**src/rtl/gold_code_correlator.sv**
```systemverilog
// Despreader for an N-chip Gold code: holds a serially loaded reference period,
// correlates the received chip stream against it, locks on peaks and emits one bit per period.
module gold_code_correlator #(
  parameter int N        = 63,
  parameter int THRESH   = 48,
  parameter int MISS_MAX = 3
) (
  input  logic                          clkin,
  input  logic                          rst,
  input  logic                          ref_bit,
  input  logic                          ref_we,
  input  logic                          chip_in,
  input  logic                          chip_valid,
  output logic                          ready,
  output logic signed [$clog2(N+1):0]   corr,
  output logic                          corr_valid,
  output logic                          peak,
  output logic                          data_bit,
  output logic                          data_valid,
  output logic                          locked
);

  localparam int CW   = $clog2(N + 1) + 1;
  localparam int CNTW = $clog2(N + 1);
  localparam int MW   = $clog2(MISS_MAX + 1);

  typedef enum logic [1:0] {
    LOAD   = 2'd0,
    FILL   = 2'd1,
    SEARCH = 2'd2,
    LOCKED = 2'd3
  } state_t;

  state_t              state, state_next;
  logic [N-1:0]        ref_reg, window, window_next;
  logic [CNTW-1:0]     ref_cnt, fill_cnt, phase;
  logic [MW-1:0]       miss_cnt;
  logic [CW-1:0]       pop, mag;
  logic signed [CW-1:0] corr_next;
  logic                is_peak, chip_ok, last_phase;
  logic                corr_upd, data_upd, peak_upd;

  // Correlation is taken over the window as it will look after this chip shifts in.
  always_comb begin
    window_next = {window[N-2:0], chip_in};
    pop = '0;
    for (int i = 0; i < N; i++) begin
      pop = pop + CW'(window_next[i] ^ ref_reg[i]);
    end
    corr_next  = CW'(N) - (pop << 1);
    mag        = corr_next[CW-1] ? CW'(-corr_next) : CW'(corr_next);
    is_peak    = (mag >= CW'(THRESH));
    chip_ok    = chip_valid && !ref_we && (state != LOAD);
    last_phase = (phase == CNTW'(N - 1));
  end

  always_comb begin
    state_next = state;
    corr_upd   = 1'b0;
    data_upd   = 1'b0;
    peak_upd   = 1'b0;
    if (ref_we) begin
      if (state != LOAD) begin
        state_next = LOAD;
      end else if (ref_cnt == CNTW'(N - 1)) begin
        state_next = FILL;
      end
    end else if (chip_valid) begin
      case (state)
        FILL: begin
          if (fill_cnt == CNTW'(N - 1)) begin
            corr_upd = 1'b1;
            if (is_peak) begin
              data_upd   = 1'b1;
              peak_upd   = 1'b1;
              state_next = LOCKED;
            end else begin
              state_next = SEARCH;
            end
          end
        end
        SEARCH: begin
          corr_upd = 1'b1;
          if (is_peak) begin
            data_upd   = 1'b1;
            peak_upd   = 1'b1;
            state_next = LOCKED;
          end
        end
        LOCKED: begin
          corr_upd = 1'b1;
          // Only the chip that completes a code period is evaluated while locked.
          if (last_phase) begin
            data_upd = 1'b1;
            peak_upd = is_peak;
            if (!is_peak && miss_cnt == MW'(MISS_MAX - 1)) begin
              state_next = SEARCH;
            end
          end
        end
        default: ;
      endcase
    end
  end

  always_ff @(posedge clkin) begin
    if (rst) begin
      state <= LOAD;
    end else begin
      state <= state_next;
    end
  end

  always_ff @(posedge clkin) begin
    if (rst) begin
      ref_reg    <= '0;
      window     <= '0;
      ref_cnt    <= '0;
      fill_cnt   <= '0;
      phase      <= '0;
      miss_cnt   <= '0;
      corr       <= '0;
      corr_valid <= 1'b0;
      peak       <= 1'b0;
      data_bit   <= 1'b0;
      data_valid <= 1'b0;
    end else begin
      corr_valid <= 1'b0;
      peak       <= 1'b0;
      data_valid <= 1'b0;
      if (ref_we) begin
        ref_reg <= {ref_reg[N-2:0], ref_bit};
        if (state == LOAD) begin
          ref_cnt <= (ref_cnt == CNTW'(N - 1)) ? '0 : ref_cnt + CNTW'(1);
        end else begin
          // A reload write is the first chip of the new reference.
          ref_cnt  <= CNTW'(1);
          window   <= '0;
          fill_cnt <= '0;
          phase    <= '0;
          miss_cnt <= '0;
        end
      end else if (chip_ok) begin
        window <= window_next;
        if (state == FILL) begin
          fill_cnt <= fill_cnt + CNTW'(1);
        end
        if (state == LOCKED) begin
          phase <= last_phase ? '0 : phase + CNTW'(1);
        end else begin
          phase <= '0;
        end
        if (state == LOCKED && last_phase) begin
          miss_cnt <= (is_peak || miss_cnt == MW'(MISS_MAX - 1)) ? '0 : miss_cnt + MW'(1);
        end else if (state != LOCKED) begin
          miss_cnt <= '0;
        end
        if (corr_upd) begin
          corr       <= corr_next;
          corr_valid <= 1'b1;
        end
        if (data_upd) begin
          data_bit   <= !corr_next[CW-1] && (corr_next != '0);
          data_valid <= 1'b1;
          peak       <= peak_upd;
        end
      end
    end
  end

  assign ready  = (state != LOAD);
  assign locked = (state == LOCKED);

endmodule

```
**config.mk**
```make
export PLATFORM = ihp-sg13g2
export DESIGN_NAME = gold_code_correlator
export DESIGN_NICKNAME = d
export VERILOG_FILES = /design/src/rtl/gold_code_correlator.sv
export SDC_FILE = /design/constraint.sdc
export NUM_CORES = 1
export LEC_CHECK = 0
export ABC_AREA = 1
export BUFFER_PORTS_ARGS = -buffer_cell sg13g2_buf_4
export CAP_MARGIN = 30
export CORE_MARGIN = 20
export CORE_UTILIZATION = 60
export DETAILED_ROUTE_END_ITERATION = 8
export PLACE_DENSITY = 0.79
export SYNTH_ARGS = -nofsm -noshare
export SYNTH_HDL_FRONTEND = slang
export SYNTH_SLANG_ARGS = --single-unit
```
**constraint.sdc**
```tcl
create_clock -name clkin -period 4.8 [get_ports clkin]
set_clock_uncertainty 0.05 [all_clocks]
set_input_delay 0.48 -clock clkin [delete_from_list [all_inputs] [get_ports clkin]]
set_output_delay 0.48 -clock clkin [all_outputs]
set_load 0.1 [all_outputs]
```
# == Word-level counts from Yosys, hierarchy flattened ==
# Cells that the tools add are included.
# totals
input_bits,6
word_cells,232
out_inout_bits,13
regBits,158
# classes
n_addsub,68
magnitude_cmp,1
n_mux,44
bitwise_logic,67
n_eq_ne,14
reduce_logical,26
# op_table
operator,n
$add 6x1->6,57
$mux 62,3
$xor 1x1->1,63
$mux 6,10
$mux 2,14
$add 6x1->6 const B,3
$eq 6x6->1 const B,3
$mux 1,12
$reduce_and 3->1,4
$reduce_bool 2->1,4
$ge 7x6->1 const B,1
$mux 7,1
$neg 7->7,1
$reduce_and 7->1,1
$reduce_bool 7->1,1
$sub 6x7->7 const A,1
$add 5x1->6,1
$eq 2x2->1 const B,3
$ne 3x2->1 const B,2
$ne 3x3->1 const B,2
$pmux 1 s3,2
$pmux 2 s3,1
$add 4x1->5,1
$logic_and 1x1->1,5
18 further kinds,24

# == Longest topological paths before layout ==
# Gate-level depths: netlist of run 1.
# logic_depth
ltp_word,74
ltp_mapped,43
depth_no_buf,43

# == Least setup slack after synthesis of run 1 ==
# Ideal clock, no wire load.
# synth_timing
path_type,input-to-reg
start,in chip_in
end,reg data_bit
path_stages,32
setup_slack_ns,1.239
arrival_time_ns,3.391
n_path_buf,0
path_cell_list,xnor2_1 > nand2_1 > nand2_2 > nand2_1 > nand3_1 > a21oi_2 > xor2_1 > xor2_1 > nand2_2 > nand2_2 > nor2_2 > nor2_1 > xnor2_1 > xnor2_1 > xnor2_1 > xor2_1 > xor2_1 > xnor2_1 > xnor2_1 > xnor2_1 > xor2_1 > inv_2 > nor2_2 > nor3_2 > nor3_2 > nand3_1 > nand2_2 > nand2_2 > nand2_2 > nand2_2 > nand2b_1 > nor2b_2
# synth_via
elab_chain_len,73
elab_cells_between_ends,76
# synth_lines
item,line_no,rtl
start: declaration,12,"input logic chip_in,"
$xor 1x1->1 *,48,pop = pop + CW'(window_next[i] ^ ref_reg[i]);
$add 1x1->2 *,48,
$add 2x1->3 *,48,
$add 3x1->4 *,48,
$add 4x1->5 *,48,
$add 5x1->6 *,48,
$add 6x1->6 * (57 in series),48,
$sub 6x7->7 *,50,corr_next = CW'(N) - (pop << 1);
$neg 7->7,51,mag = corr_next[CW-1] ? CW'(-corr_next) : CW'(corr_next);
$mux 7,51,
$ge 7x6->1,52,is_peak = (mag >= CW'(THRESH));
$mux 1,"73, 84",
$mux 1,71,if (fill_cnt == CNTW'(N - 1)) begin
$pmux 1 s3,69,case (state)
$mux 1,68,end else if (chip_valid) begin
$mux 1,62,if (ref_we) begin
$reduce_and 3->1 (no source line),-,
end signal: assignment,163,data_bit <= !corr_next[CW-1] && (corr_next != '0);
end: declaration,18,"output logic data_bit,"
# Every way passes the cells marked *; elsewhere a longest branch is shown, timed or not.
# A chain may end at the register's enable or synchronous reset.

# == Worst setup path in the final report of run 1 ==
# layout_timing
start,reg window[34]
end,reg state[0]
# layout_via
elab_chain_len,38
elab_cells_between_ends,43
# layout_lines
item,line_no,rtl
start: declaration,35,"logic [N-1:0] ref_reg, window, window_next;"
start signal: assignment,144,window <= window_next;
$xor 1x1->1 *,48,
$add 6x1->6 * (28 in series),48,
$sub 6x7->7 *,50,
$neg 7->7,51,
$mux 7 *,51,
$ge 7x6->1 *,52,
$mux 1,73,if (is_peak) begin
$mux 2,71,
$pmux 2 s3,69,
$mux 2,68,
$mux 2,62,
end signal: assignment,110,state <= state_next;
end: declaration,34,"state_t state, state_next;"
# Every way passes the cells marked *; elsewhere a longest branch is shown, timed or not. The select of a mux whose other input is x is not followed.

==> summary.md, run 1 <==
| Metric | Value |
|---|---|
| Average cell area after synthesis | `14.1 um2` |
| Post-synthesis mux area share | `0` |
| Register-to-register setup slack | `0.78 ns` |
| Period minus WS final | `roughly 4.0 ns` |
| Violations in the final reports | `max-fanout violations` |
| Post-DR vias/cell | `5.51` |
| Count of endpoints failing hold in the final timing report | `0` |
| Sum of negative setup slack | `0 ns` |
| Via count of the first global-routing pass | `just over 8000` |
| Critical-path cell with the highest stage delay | `sg13g2_xor2_1` |
| Post-synth top area cell | `sg13g2_dfrbpq_1` |
| Required time reported for the critical path endpoint | `5.00 ns` |
| Class of the tightest hold or removal check | `primary input to flip-flop` |
| Post-synthesis share of cell area spent on and, or, nand and nor gates | `0.207` |
| Clock latency reported for the late side of the worst-skew pair | `0.37 ns` |
| Maximum number of pins on one net before global-route repair | `17` |
| Antenna violations before repair | `0` |
| Sequential cell area fraction in the yosys report | `0.448` |
| Clock sinks | `~160` |
| Global route overflow | `0` |
| Metal4 Routed Length | `854 um` |
| Longest Clk Path Bufs | `3` |
| Clock root buffer | `sg13g2_buf_8` |
| Maximum fanout count along the critical path | `5` |
| Compound-gate portion of the synthesized area | `0.141` |
| Worst path arrival time | `4.22 ns` |
| Peak Freq | `249 MHz` |
| Post-CTS setup-driven buffer insertion count | `0` |
| Area added between synthesis and finish | `17.4%` |
| Count of state elements after synthesis | `158` |
| Measured slew at the worst slew-check pin | `0.506 ns` |
| Total wirelength of the detailed-routed design | `28800 um` |
| Count of distinct cell types in the synthesized netlist | `25` |
| Placed insts | `between 1000 and 1500` |
| Count of final setup violators | `0` |
| Ranking of synthesized cells by instance count | `sg13g2_inv_1 (185), sg13g2_dfrbpq_1 (158), sg13g2_nand3_1 (154), sg13g2_o21ai_1 (143), sg13g2_a21oi_1 (115)` |
| Chip Width | `210 um` |
| Max stage delay on crit path | `0.21 ns` |
| Number of flip-flops under the largest register name | `63` |
| Clock transition at the register clock pins on the worst setup and hold paths after CTS | `0.02 ns` |
| Power per cell area | `between 200 and 300 nW/um2` |
| Category of the worst setup path capture point | `flip-flop` |
| DP HPWL | `22200 um` |
| Number of design-rule violations left by the first detailed-router iteration | `353` |
| Total Power | `slightly above 5 mW` |
| WL Metal2 | `around 16000 um` |
| Final cell utilization of the core | `0.720` |
| Routability Congestion | `0.474` |
| Effective utilization at floorplan | `0.613` |
| Die area | `44000 um2` |
| TritonCTS buffer count | `49` |
| Share of layout cells above drive strength 1 | `0.0715` |
| Storage cell area | `approximately 7700 um2` |
| Post-route DRC violation count | `0` |
| Die H | `210 um` |
| Cell count after synthesis | `1229` |
| Startpoint type of the worst setup path | `flip-flop` |
| NumNets Final | `between 1000 and 1500` |
| Result of the run | `complete, but fails checks` |
| Clock tree from TritonCTS | `done` |
| Tapcells | `0` |
| Wire length per cell | `19.6 um` |
| Total area of multi-input combinational cells | `8140 um2` |
| Slew Limit Fails | `0` |
| Max H-tree Level | `5` |
| Worst max-slew margin expressed relative to the limit | `0.798` |
| Most common cell in the netlist | `sg13g2_inv_1` |
| Area share of the largest cell type after synthesis | `0.448` |
| Unrepaired setup endpoints after global routing | `false` |
| Uppermost routed layer | `Metal5` |
| Hold-fix buffers at CTS | `0` |
| Std cell rows | `44` |
| Via count | `8086` |
| Post-route insts no fill | `1468` |
| Count of boundary I/O pins | `19` |
| Metal3 WL | `roughly 12000 um` |
| Most common flop cell mapped by yosys | `sg13g2_dfrbpq_1` |
| Warnings from Yosys | `1` |
| VDD IR max | `around 7900 uV` |
| Finished layout cell area | `20300 um2` |
| Count of instances resized after the clock tree is built | `0` |
| Number of filler instances in the final layout | `1363` |
| Router iterations before antenna repair | `5` |
| Number of port buffers | `18` |
| All-Layer GR Usage | `0.0886` |
| Combinational family with the most area after synthesis | `simple AND/OR/NAND/NOR gates` |
| Fraction of synthesized cell area in xor and xnor cells | `0.123` |
| Dominant cells by area after synthesis | `sg13g2_dfrbpq_1 (45%), sg13g2_nand3_1 (8.1%), sg13g2_xnor2_1 (8.0%)` |
| Synth Cell Area | `17300 um2` |
| Placeable Area | `between 20000 and 30000 um2` |
| Number of max-fanout violations in the final report | `1` |
| Total cell area at the placement stage | `18800 um2` |
| Residual antenna-violating net count after detailed routing | `0` |
| Kind of critical path | `flip-flop to flip-flop` |
| Count of maximum capacitance violations | `0` |
| Antenna diodes | `0` |
| Wire length of the first global-routing pass | `47200 um` |
| Total leakage power | `599 nW` |
| Crit share post-route | `0.837` |
cell type report:
type                       count  area share
inverter                     190      0.0514
timing repair buffer          79      0.0347
clock inverter                 2    0.000537
clock buffer                  49      0.0741
sequential                   158       0.382
tie                          158      0.0565
multi-input combinational    832       0.401
layer usage:
layer   vias up  GRT usage
Metal3      166      0.131
Metal1     4414          -
Metal2     3504      0.234
Metal4        2   0.000502
Metal5        -          0
power by group:
group / total (mW) / internal, mW / switching (mW)
registers: 1.89 / 1.86 / 0.0310
clock network: 1.43 / 0.988 / 0.438
logic: 1.82 / 0.647 / 1.18
total: 5.14 / 3.49 / 1.64
critical path, delay by kind of cell (launching register included):
kind | cells | cell delay (ns)
AND/OR/NAND/NOR | 11 | 1.01
XOR/XNOR | 14 | 2.31
AO/OA/AOI/OAI | 2 | 0.27
buffers and inverters | 1 | 0.06
flip-flops | 1 | 0.20
worst paths after layout:
check,from,endpoint,cells past startpoint
min reg2reg,fill_cnt[5]$_SDFFE_PP0P_,fill_cnt[5]$_SDFFE_PP0P_,1
min,rst,corr[0]$_SDFFE_PP0P_,2
max reg2reg,window[34]$_SDFFE_PP0P_,state[0]$_SDFFE_PP0P_,28
max,window[34]$_SDFFE_PP0P_,state[0]$_SDFFE_PP0P_,28
through the flow:
| step | hold slack (ns) | worst slack, ns |
|---|---|---|
| 6_report | 0.215 | 0.784 |
| 5_1_grt | 0.195 | 0.416 |
| 3_5_place_dp | 0.231 | 0.779 |
| 4_1_cts | 0.195 | 0.798 |
| 3_3_place_gp | 0.209 | 0.964 |
| 2_1_floorplan | 0.196 | 1.24 |
kinds of logic (layout without fill, tap and decap cells):
kind of cell	Yosys count	after routing
other	1	158
and+or+nand+nor	421	421
AOI/OAI and AO/OA	265	265
xor gates and xnor gates	146	146
DFF	158	158
buffers and inverters	238	320
cells in the final DEF, fill, tap and decap left out, drive strengths merged:
cell type  count
tiehi        158
a21oi        121
buf          128
nand2        119
a221oi         1
nor2          78
o21ai        143
nor4           1
inv          192
nand2b        16
nand3        154
nor3          22
dfrbpq       158
and2          10
xor2          51
nor2b         20
xnor2         95
and3           1
(Power assumes the default switching activity.)
==> inputs of run 2 (changes only) <==
--- a/config.mk
+++ b/config.mk
@@ -5,7 +5,7 @@
 export SDC_FILE = /design/constraint.sdc
 export NUM_CORES = 1
 export LEC_CHECK = 0
-export ABC_AREA = 1
+export ABC_AREA = 0
 export BUFFER_PORTS_ARGS = -buffer_cell sg13g2_buf_4
 export CAP_MARGIN = 30
 export CORE_MARGIN = 20
==> constraint.sdc (replaced) <==
create_clock -name clkin -period 3.9 [get_ports clkin]
set_clock_uncertainty 0.05 [all_clocks]
set_input_delay 0.39 -clock clkin [delete_from_list [all_inputs] [get_ports clkin]]
set_output_delay 0.39 -clock clkin [all_outputs]
set_load 0.1 [all_outputs]
==> summary.md, run 2 <==
| Metric | Value |
|---|---|
| Result of the run | `complete, but fails checks` |
| Violations in the final reports | `max-fanout violations` |
| Register-to-register setup slack | `0.16 ns (-0.62 ns)` |
| Power per cell area | `185 nW/um2 (-27%)` |
| Sum of negative setup slack | `0 ns (unchanged)` |
| Area added between synthesis and finish | `19.6%` |
| TritonCTS buffer count | `49 (unchanged)` |
| Class of the tightest hold or removal check | `primary input to flip-flop` |
| Area share of the largest cell type after synthesis | `0.420 (-0.0280)` |
| Power share of the clock group | `0.431 (+0.153)` |
| Worst reg2reg path endpoint | `data_bit$_SDFFE_PP0P_` |
| Commonest cells after routing, fill and taps aside | `sg13g2_nand2_1 (199), sg13g2_tiehi (158), sg13g2_dfrbpq_1 (154)` |
| Post-DR vias/cell | `5.97 (+8.4%)` |
| Required time reported for the critical path endpoint | `4.09 ns (-0.91 ns)` |
| Critical-path cell with the highest stage delay | `sg13g2_mux2_2` |
| Category of the worst setup path capture point | `flip-flop` |
| Largest delay share family, worst path | `compound AO/OA/AOI/OAI gates` |
| Ranking of synthesized cells by instance count | `sg13g2_nand2_1 (199), sg13g2_dfrbpq_1 (158), sg13g2_xnor2_1 (120), sg13g2_a21oi_1 (119), sg13g2_inv_1 (82)` |
| R2r startpoint | `window[50]$_SDFFE_PP0P_` |
| Critical path capture point | `data_bit$_SDFFE_PP0P_` |
| Post-route DRC violation count | `0 (unchanged)` |
| Count of endpoints failing hold in the final timing report | `0 (unchanged)` |
| Crit share post-route | `0.959 (+0.122)` |
| Peak Freq | `267 MHz (+7.4%)` |
| Count of boundary I/O pins | `19 (unchanged)` |
| Global route overflow | `0 (unchanged)` |
| All-Layer GR Usage | `0.0980 (+0.00943)` |
| Routability Congestion | `0.479 (+0.99%)` |
| Die area | `46300 um2 (+5.4%)` |
| Effective utilization at floorplan | `0.620 (+0.00715)` |
| Clock root buffer | `sg13g2_buf_8` |
| Period minus WS final | `3.74 ns (-0.276 ns)` |
| Die H | `215 um (+2.7%)` |
| Synth Cell Area | `18400 um2 (+6.7%)` |
| Startpoint type of the worst setup path | `flip-flop` |
| Number of port buffers | `18 (unchanged)` |
| Max H-tree Level | `5 (unchanged)` |
| Most frequent cell on the critical path | `sg13g2_xnor2_1` |
| Total area of multi-input combinational cells | `9750 um2 (+20%)` |
| Std cell rows | `45 (+2.3%)` |
| Count of state elements after synthesis | `158 (unchanged)` |
| Placed insts | `1429 (+0.85%)` |
| Hold-fix buffers at CTS | `0 (unchanged)` |
| Antenna diodes | `0 (unchanged)` |
| Worst hold slack | `0.135 ns (-0.0800 ns)` |
| Sequential cell area fraction in the yosys report | `0.420 (-0.0280)` |
| Longest Clk Path Bufs | `3 (unchanged)` |
| Post-synth top area cell | `sg13g2_dfrbpq_1` |
| Commonest non-fill, non-tap cell in the layout | `sg13g2_nand2_1` |
| Most common cell in the netlist | `sg13g2_nand2_1` |
| Total leakage power | `603 nW (+0.73%)` |
| Maximum fanout count along the critical path | `4 (-1)` |
| Wire length of the first global-routing pass | `54000 um (+14%)` |
| Chip Width | `215 um (+2.7%)` |
| Via count | `9319 (+15%)` |
| Router iterations before antenna repair | `5 (unchanged)` |
| Share of layout cells above drive strength 1 | `0.0717 (+0.000223)` |
| Warnings from Yosys | `1 (unchanged)` |
| Cell-by-cell trace of the critical path | `xnor2_1, xnor2_1, buf_1, xnor2_1, buf_2, a21o_1, a21oi_2, o21ai_1, a221oi_1, nor4_2, xnor2_1, xor2_1, xnor2_1, buf_2, buf_1, xor2_1, o21ai_1, nand4_1, a221oi_1, mux2_2, a221oi_1, buf_2, nor4_2, nand3b_1` |
| Number of design-rule violations left by the first detailed-router iteration | `519 (+47%)` |
| WL Metal2 | `18500 um (+14%)` |
| Number of buffers and inverters on the critical path | `5 (+4)` |
| Metal3 WL | `14400 um (+24%)` |
| Total wirelength of the detailed-routed design | `34500 um (+20%)` |
| VDD IR max | `4670 uV (-41%)` |
| Clock sinks | `158 (unchanged)` |
| Clock tree from TritonCTS | `done` |
| Post-route insts no fill | `1561 (+6.3%)` |
| Share of total power in sequential cells | `0.541 (+0.173)` |
| Total cell area at the placement stage | `19800 um2 (+5.4%)` |
| Most common flop cell mapped by yosys | `sg13g2_dfrbpq_1` |
| Placeable Area | `29700 um2 (+5.5%)` |
| Via count of the first global-routing pass | `8798 (+9.4%)` |
| Reported net switching power | `0.626 mW (-62%)` |
| Count of distinct cell types in the synthesized netlist | `35 (+40%)` |
| Worst max-slew margin expressed relative to the limit | `0.746 (-0.0519)` |
| Wire length per cell | `22.1 um (+13%)` |
| Metal4 Routed Length | `1550 um (+81%)` |
| Clock transition at the register clock pins on the worst setup and hold paths after CTS | `0.03 ns (about the same)` |
| Cell count after synthesis | `1252 (+1.9%)` |
| Unrepaired setup endpoints after global routing | `true` |
| Total internal power | `3.45 mW (-1.3%)` |
| Slew Limit Fails | `0 (unchanged)` |
| DP HPWL | `25300 um (+14%)` |
| Finished layout cell area | `22000 um2 (+8.7%)` |
| Measured slew at the worst slew-check pin | `0.636 ns (+0.130 ns)` |
| Residual antenna-violating net count after detailed routing | `0 (unchanged)` |
| Worst path arrival time | `3.93 ns (-0.29 ns)` |
| Number of flip-flops under the largest register name | `63 (unchanged)` |
| Number of filler instances in the final layout | `1338 (-1.8%)` |
| Storage cell area | `7750 um2 (about the same)` |
| Average cell area after synthesis | `14.7 um2 (+4.7%)` |
| Worst reg2reg path depth | `24 (-14%)` |
| Antenna violations before repair | `0 (unchanged)` |
| Number of max-fanout violations in the final report | `1 (unchanged)` |
| Final cell utilization of the core | `0.742 (+0.0219)` |
| Tapcells | `0 (unchanged)` |
| Count of maximum capacitance violations | `0 (unchanged)` |
| Combinational power share | `0.029 (-0.326)` |
| Maximum number of pins on one net before global-route repair | `17 (unchanged)` |
| CP startpoint | `window[50]$_SDFFE_PP0P_` |
| Max stage delay on crit path | `0.25 ns (+0.04 ns)` |
| Kind of critical path | `flip-flop to flip-flop` |
| Count of final setup violators | `0 (unchanged)` |
| Switching power share of the total | `0.154 (-0.166)` |
| Dominant cells by area after synthesis | `sg13g2_dfrbpq_1 (42%), sg13g2_xnor2_1 (9.5%), sg13g2_nand2_1 (7.8%)` |
| Worst path depth | `24 (-14%)` |
| NumNets Final | `1567 (+6.3%)` |
| Clock latency reported for the late side of the worst-skew pair | `0.38 ns (about the same)` |
-- run 2: cell count changes after synthesis, sizes merged, moves of 26 or more --
| cell | before | now |
|---|---|---|
| a22oi | 0 | 75 |
| a21o | 0 | 26 |
| inv | 190 | 82 |
| nand3 | 154 | 32 |
| nand2 | 119 | 199 |
| o21ai | 143 | 51 |
-- run 2: power by group through the flow --
| stage | combinational, mW | sequential, mW | clock [mW] |
|---|---|---|---|
| final | 0.117 | 2.20 | 1.75 |
| after global routing | 0.130 | 2.20 | 1.84 |
| after CTS | 0.108 | 2.20 | 1.76 |
| after detailed placement | 0.105 | 2.22 | 0 |
| after global placement | 0.104 | 2.22 | 0 |
| after floorplan | 0.0728 | 2.23 | 0 |
-- run 2: logic make-up after synthesis --
kind of cell,count (synthesis),share of synthesized area
and+or+nand+nor,461,0.210
AOI/OAI and AO/OA,282,0.154
xor gates and xnor gates,183,0.144
other,1,0.000394
DFF,158,0.420
buffers and inverters,150,0.0540
muxes,17,0.0168
-- run 2: repair_timing --
action	in CTS	in global routing
pin swaps	6	70
setup buffers	9	72
endpoints found under the setup margin	2	10
resized for setup	1	23
cloned	0	0
-- run 2: how the worst min path moves through the flow --
stage,endpoint,cells past startpoint,start
3_3_place_gp,fill_cnt[4]$_SDFFE_PP0P_,2,fill_cnt[4]$_SDFFE_PP0P_
3_5_place_dp,fill_cnt[4]$_SDFFE_PP0P_,2,fill_cnt[4]$_SDFFE_PP0P_
5_1_grt,fill_cnt[5]$_SDFFE_PP0P_,2,rst
4_1_cts,fill_cnt[5]$_SDFFE_PP0P_,2,rst
6_report,fill_cnt[5]$_SDFFE_PP0P_,2,rst
2_1_floorplan,fill_cnt[4]$_SDFFE_PP0P_,2,fill_cnt[4]$_SDFFE_PP0P_
-- run 2: final cells by class --
class | instances | area share
Clock buffer | 49 | 0.0682
Inverter | 82 | 0.0202
Tie cell | 158 | 0.0520
Clock inverter | 2 | 0.000494
Timing Repair Buffer | 169 | 0.0652
Multi-Input combinational cell | 943 | 0.442
Sequential cell | 158 | 0.351
-- run 2: through the flow --
step / total power [mW] / setup WS [ns]
floorplan: 2.30 / 0.330
global placement: 2.33 / 0.143
detailed placement: 2.33 / -0.0883
CTS: 4.08 / 0.00192
global route: 4.18 / -0.214
finish: 4.08 / 0.160
-- run 2: metal layers --
layer,vias up,track usage,part of all wire
Metal3,319,0.153,0.42
Metal1,4810,-,-
Metal2,4186,0.247,0.54
Metal5,-,0,0.00032
Metal4,4,0.00289,0.045
